--- config.mk ---
export PLATFORM = asap7
export DESIGN_NAME = tri_scheduler
export DESIGN_NICKNAME = d
export VERILOG_FILES = /design/src/rtl/tri_scheduler.sv
export SDC_FILE = /design/constraint.sdc
export NUM_CORES = 2
export LEC_CHECK = 0
export BUFFER_PORTS_ARGS = -buffer_cell BUFx2_ASAP7_75t_R
export CORE_MARGIN = 1
export CORE_UTILIZATION = 55
export CORNER = BC
export CTS_CLUSTER_DIAMETER = 40
export CTS_CLUSTER_SIZE = 28
export DETAILED_ROUTE_END_ITERATION = 12
export PLACE_DENSITY = 0.75
export SYNTH_ARGS = -nofsm -noshare
export SYNTH_HDL_FRONTEND = slang
export SYNTH_SLANG_ARGS = --single-unit
export TNS_END_PERCENT = 10
--- constraint.sdc ---
# times in ps, capacitances in fF
create_clock -name clk -period 570 [get_ports clk]
set_input_delay 28.5 -clock clk [delete_from_list [all_inputs] [get_ports clk]]
set_output_delay 28.5 -clock clk [all_outputs]
set_load 1 [all_outputs]
--- src/rtl/tri_scheduler.sv ---
// tri_scheduler: FIFO-buffered triangle sequencer that hands one triangle at a time to the rasterizer.
// Define TRI_SCHED_STATS_EN to enable the completed-triangle counter on o_tri_count.
module tri_scheduler #(
    parameter  int unsigned DEPTH   = 8,
    parameter  int unsigned CNT_W   = 16,
    localparam int unsigned COORD_W = 16,
    localparam int unsigned TRI_W   = 9 * COORD_W,
    localparam int unsigned COLOR_W = 24
) (
    input  logic               clk,
    input  logic               n_rst,
    input  logic               i_valid,
    output logic               i_ready,
    input  logic [TRI_W-1:0]   i_triangle,
    input  logic [COLOR_W-1:0] i_color,
    input  logic               i_last,
    input  logic               i_pause,
    output logic [TRI_W-1:0]   rast_triangle,
    output logic [COLOR_W-1:0] rast_color,
    output logic               rast_start,
    input  logic               rast_done,
    output logic               frame_done,
    output logic               busy,
    output logic [CNT_W-1:0]   o_tri_count
);

    localparam int unsigned PTR_W = (DEPTH > 1) ? $clog2(DEPTH) : 1;
    localparam int unsigned OCC_W = PTR_W + 1;

    typedef struct packed {
        logic signed [COORD_W-1:0] x;
        logic signed [COORD_W-1:0] y;
        logic signed [COORD_W-1:0] z;
    } vertex_t;

    typedef struct packed {
        vertex_t v0;
        vertex_t v1;
        vertex_t v2;
    } triangle3d_t;

    typedef struct packed {
        logic [7:0] r;
        logic [7:0] g;
        logic [7:0] b;
    } color_t;

    typedef struct packed {
        triangle3d_t tri_v;
        color_t      color;
        logic        last;
    } entry_t;

    typedef enum logic [1:0] {
        S_IDLE  = 2'd0,
        S_ISSUE = 2'd1,
        S_WAIT  = 2'd2,
        S_FDONE = 2'd3
    } state_t;

    state_t             state_q, state_d;
    entry_t             mem_q [DEPTH];
    entry_t             wr_entry;
    entry_t             head;
    logic [PTR_W-1:0]   wr_ptr_q, rd_ptr_q;
    logic [OCC_W-1:0]   count_q, count_d;
    logic               ready_q, busy_q, start_q, fdone_q, last_q;
    logic [TRI_W-1:0]   rast_tri_q;
    logic [COLOR_W-1:0] rast_col_q;
    logic               push, pop, empty;

    assign empty = (count_q == '0);
    assign push  = i_valid && ready_q;
    assign head  = mem_q[rd_ptr_q];

    always_comb begin
        wr_entry       = '0;
        wr_entry.tri_v = triangle3d_t'(i_triangle);
        wr_entry.color = color_t'(i_color);
        wr_entry.last  = i_last;
    end

    // Next-state and pop decision; only IDLE may pull a new triangle.
    always_comb begin
        state_d = state_q;
        pop     = 1'b0;
        unique case (state_q)
            S_IDLE: begin
                if (!empty && !i_pause) begin
                    pop     = 1'b1;
                    state_d = S_ISSUE;
                end
            end
            S_ISSUE: state_d = S_WAIT;
            S_WAIT: begin
                if (rast_done) begin
                    state_d = last_q ? S_FDONE : S_IDLE;
                end
            end
            S_FDONE: state_d = S_IDLE;
            default: state_d = S_IDLE;
        endcase
    end

    always_comb begin
        count_d = count_q;
        unique case ({push, pop})
            2'b10:   count_d = count_q + OCC_W'(1);
            2'b01:   count_d = count_q - OCC_W'(1);
            default: count_d = count_q;
        endcase
    end

    // Storage is not reset; occupancy and pointers define validity.
    always_ff @(posedge clk) begin
        if (push) begin
            mem_q[wr_ptr_q] <= wr_entry;
        end
    end

    // Control and output registers; flags are computed from next-state so they line up with the state.
    always_ff @(posedge clk) begin
        if (!n_rst) begin
            state_q    <= S_IDLE;
            wr_ptr_q   <= '0;
            rd_ptr_q   <= '0;
            count_q    <= '0;
            ready_q    <= 1'b1;
            busy_q     <= 1'b0;
            start_q    <= 1'b0;
            fdone_q    <= 1'b0;
            last_q     <= 1'b0;
            rast_tri_q <= '0;
            rast_col_q <= '0;
        end else begin
            state_q <= state_d;
            count_q <= count_d;
            ready_q <= (count_d != OCC_W'(DEPTH));
            busy_q  <= (state_d != S_IDLE) || (count_d != '0);
            start_q <= (state_d == S_ISSUE);
            fdone_q <= (state_d == S_FDONE);
            if (push) begin
                wr_ptr_q <= wr_ptr_q + PTR_W'(1);
            end
            if (pop) begin
                rd_ptr_q   <= rd_ptr_q + PTR_W'(1);
                rast_tri_q <= TRI_W'(head.tri_v);
                rast_col_q <= COLOR_W'(head.color);
                last_q     <= head.last;
            end
        end
    end

    assign i_ready       = ready_q;
    assign busy          = busy_q;
    assign rast_start    = start_q;
    assign frame_done    = fdone_q;
    assign rast_triangle = rast_tri_q;
    assign rast_color    = rast_col_q;

`ifdef TRI_SCHED_STATS_EN
    logic [CNT_W-1:0] tri_cnt_q, tri_cnt_d;

    // Frame total stays visible through FDONE, then clears.
    always_comb begin
        tri_cnt_d = tri_cnt_q;
        if (state_q == S_FDONE) begin
            tri_cnt_d = '0;
        end else if ((state_q == S_WAIT) && rast_done && (tri_cnt_q != '1)) begin
            tri_cnt_d = tri_cnt_q + CNT_W'(1);
        end
    end

    always_ff @(posedge clk) begin
        if (!n_rst) begin
            tri_cnt_q <= '0;
        end else begin
            tri_cnt_q <= tri_cnt_d;
        end
    end

    assign o_tri_count = tri_cnt_q;
`else
    assign o_tri_count = '0;
`endif

endmodule

==> results.yml <==
logic_synthesis:
  yosys_warnings: 1
  synthTopCellsByCount: "DFFHQNx1 (1537), AO21x1 (1524), NOR2x1 (1356)"
  synthTopCellsByArea: "DFFHQNx1 (46%), AO21x1 (14%), NOR2x1 (12%), OA211x2 (10%), NAND2x1 (6.1%)"
  synth_seq_cells: 1537
  synth_area_um2: 981
  yosysTopAreaCell: "DFFHQNx1"
  async_flop_share_pct: 0
  yosysSeqAreaShare_pct: 45.7
  netlist.area_leader.share_pct: 45.7
  syn_inst: 7837
  yosys_most_used_dff: "DFFHQNx1"
  synth.distinct_cells: 28
  avgSynthCellArea_um2: 0.125
  post-synth-top-count-cell: "DFFHQNx1"
detailed_routing:
  dr_wl_m3_mm: 10.2
  num_vias: 68883
  wl_m4_mm: 2.11
  wl_per_cell_um: 2.26
  dr.pass1.iters: 4
  viasPerCell: 7.53
  ant_nets: 0
  drt_iter0_drc: 1697
  remaining_drc_errors: 0
  wirelength_m2_mm: 7.94
  drt_wl_total_mm: 20.7
sta:
  hold_slack_ps: 7.04
  finalMaxSlewViolations: 12
  min_period_over_period_pct: 69.4
  fin_skew_ps: 12.9
  fmax_mhz: 2530
  period_minus_slack_ps: 396
  finalHoldViolCount: 0
  rsz0062_at_grt: "false"
  slew_headroom_pct: -0.576
  setup_viol: 0
  worstMarginPinSlew_ps: 322
  setup_tns_ps: 0
clocking:
  cts_setup_buffers: 0
  clock_latency_ps: 91
  clkTransAtPathRegs_ps: 19
  cts-htree-levels: 2
  cts_max_path_buffers: 3
  numCtsBuffers: 60
  tritoncts: "done"
  clock_sinks: 1537
  root_buffer: "BUFx8"
place:
  place_congestion: 0.556
  hpwl_mm: 11.7
  placedCellCount: 8094
  port_buffers: 345
die:
  die_area_um2: 1960
  die_width_um: 44.2
  die_y_um: 44.2
  start_util_pct: 55.2
  io_pins: 362
  fp.coreArea_um2: 1780
  fp-row-count: 156
setup_path:
  crit_fanout: 114
  slowest_stage: "DFFHQNx3"
  cp-end-kind: "register"
  start_kind: "register"
  arrival_ps: 476
  criticalPathCategory: "reg -> reg"
  max_stage_delay_ps: 122
  r2r_cells: 5
  crit_chain: "BUFx24 > OA211x2 > OR3x1 > AO21x1 > OA211x2"
  cp.required_ps: 650
  crit_top_cell: "OA211x2"
global_route:
  grt_pass1_vias: 61835
  grt_pass1_wl_mm: 32.0
  grt_max_degree: 174
  grt.total_usage_pct: 12.3
  grt.overflow.total: 0
run:
  maxCapViolCount: 0
power:
  power.density_nw_per_um2: 13400
  leakage_nw: 684
  peakVddDrop_mv: 4.86
min_path:
  hold_path_depth: 6
  min_path_type: "in -> reg"
layout:
  final_cells: 9146
  drive_above_1_share_pct: 27.7
  fillerInstances: 8987
  final_nets: 8904
  syn2layout_area_growth_pct: 9.98
  diodes: 0
  regArea_um2: 448
  multi_input_area_um2: 446
status:
  violations: "slew limit"
  outcome: "finished, violations left"
==> final cells by class <==
cell class              instances  area share (%)
clock buffers                  87            1.96
clock inverters                 1          0.0351
inverters                     863            3.51
multi-input cells            4797            41.4
flip-flops and latches       1537            41.6
well taps                     391            1.06
tie cells                      16          0.0649
repair buffers               1454            10.5
==> stage by stage <==
step	setup WS, ps	cell area [µm²]	power (mW)	util, %
after floorplan	256	981	11.3	-
after global placement	207	986	11.9	55.5
after detailed placement	207	987	11.9	55.6
after CTS	210	1080	14.4	60.7
after global routing	156	1080	14.8	60.7
final	174	1080	14.4	60.7
==> routing by layer <==
layer	vias to the layer above	GRT usage (%)	share of wire, %
M1	27402	-	-
M2	37320	30.2	38
M3	3809	26.1	49
M4	350	1.79	10
M5	2	1.65	2.1
M6	0	0	0.0048
M7	-	0	0
==> cells in the final DEF, fill, tap and decap left out, drive strengths merged <==
master / n
BUF: 1541
DFFHQN: 1537
AO21: 1524
NOR2: 1356
INV: 863
OA211: 847
NAND2: 679
OR3: 345
TIELO: 16
AND2: 12
AND4: 6
XNOR2: 6
AND3: 5
OA21: 4
AND5: 3
OR4: 2
NOR3: 2
OR2: 1
OAI21: 1
OAI22: 1
NAND3: 1
OR5: 1
FA: 1
CKINVDC: 1
==> worst max-delay path: cells and delay by family (launching register included) <==
family                 cells  cell delay [ps]
and+or+nand+nor            1               21
buffers and inverters      1               54
DFF                        1              122
AOI/OAI and AO/OA          3              100
==> what timing repair did <==
action | 4_1_cts | 5_1_grt
hold endpoints to repair | 1362 | 0
hold buffers | 964 | 0
gates resized for setup | 0 | 0
==> logic make-up after synthesis <==
logic type	count (synthesis)	share of synthesized area, %
flip-flops	1537	45.7
XOR/XNOR	6	0.0996
buffers and inverters	1502	8.87
other	1	0.00446
adder cells (fa/ha/maj)	1	0.0208
AND/OR/NAND/NOR	2413	21.6
AO/OA/AOI/OAI	2377	23.7
==> power breakdown <==
group	switching, mW	internal (mW)	total [mW]
sequential	0.778	5.91	6.69
combinational	2.39	2.98	5.37
clock	1.31	1.04	2.35
total	4.48	9.94	14.4
==> final timing paths <==
kind	startpoint	end	slack (ps)
worst min register to register	mem_q[1][4]	mem_q[1][4]	50
worst max register to register	rd_ptr_q[0]	rast_triangle[52]	174
worst max-delay path	rd_ptr_q[0]	rast_triangle[52]	174
worst min-delay path	i_triangle[125]	mem_q[4][150]	7
==> state kept, by name, summed over array words and instances (netlist names) <==
name	cells
frame_done	1
busy	1
count_q	4
state_q	2
rast_start	1
rast_color	24
i_ready	1
wr_ptr_q	3
rast_triangle	144
rd_ptr_q	3
last_q	1
mem_q	1352
(Power assumes the default switching activity.)
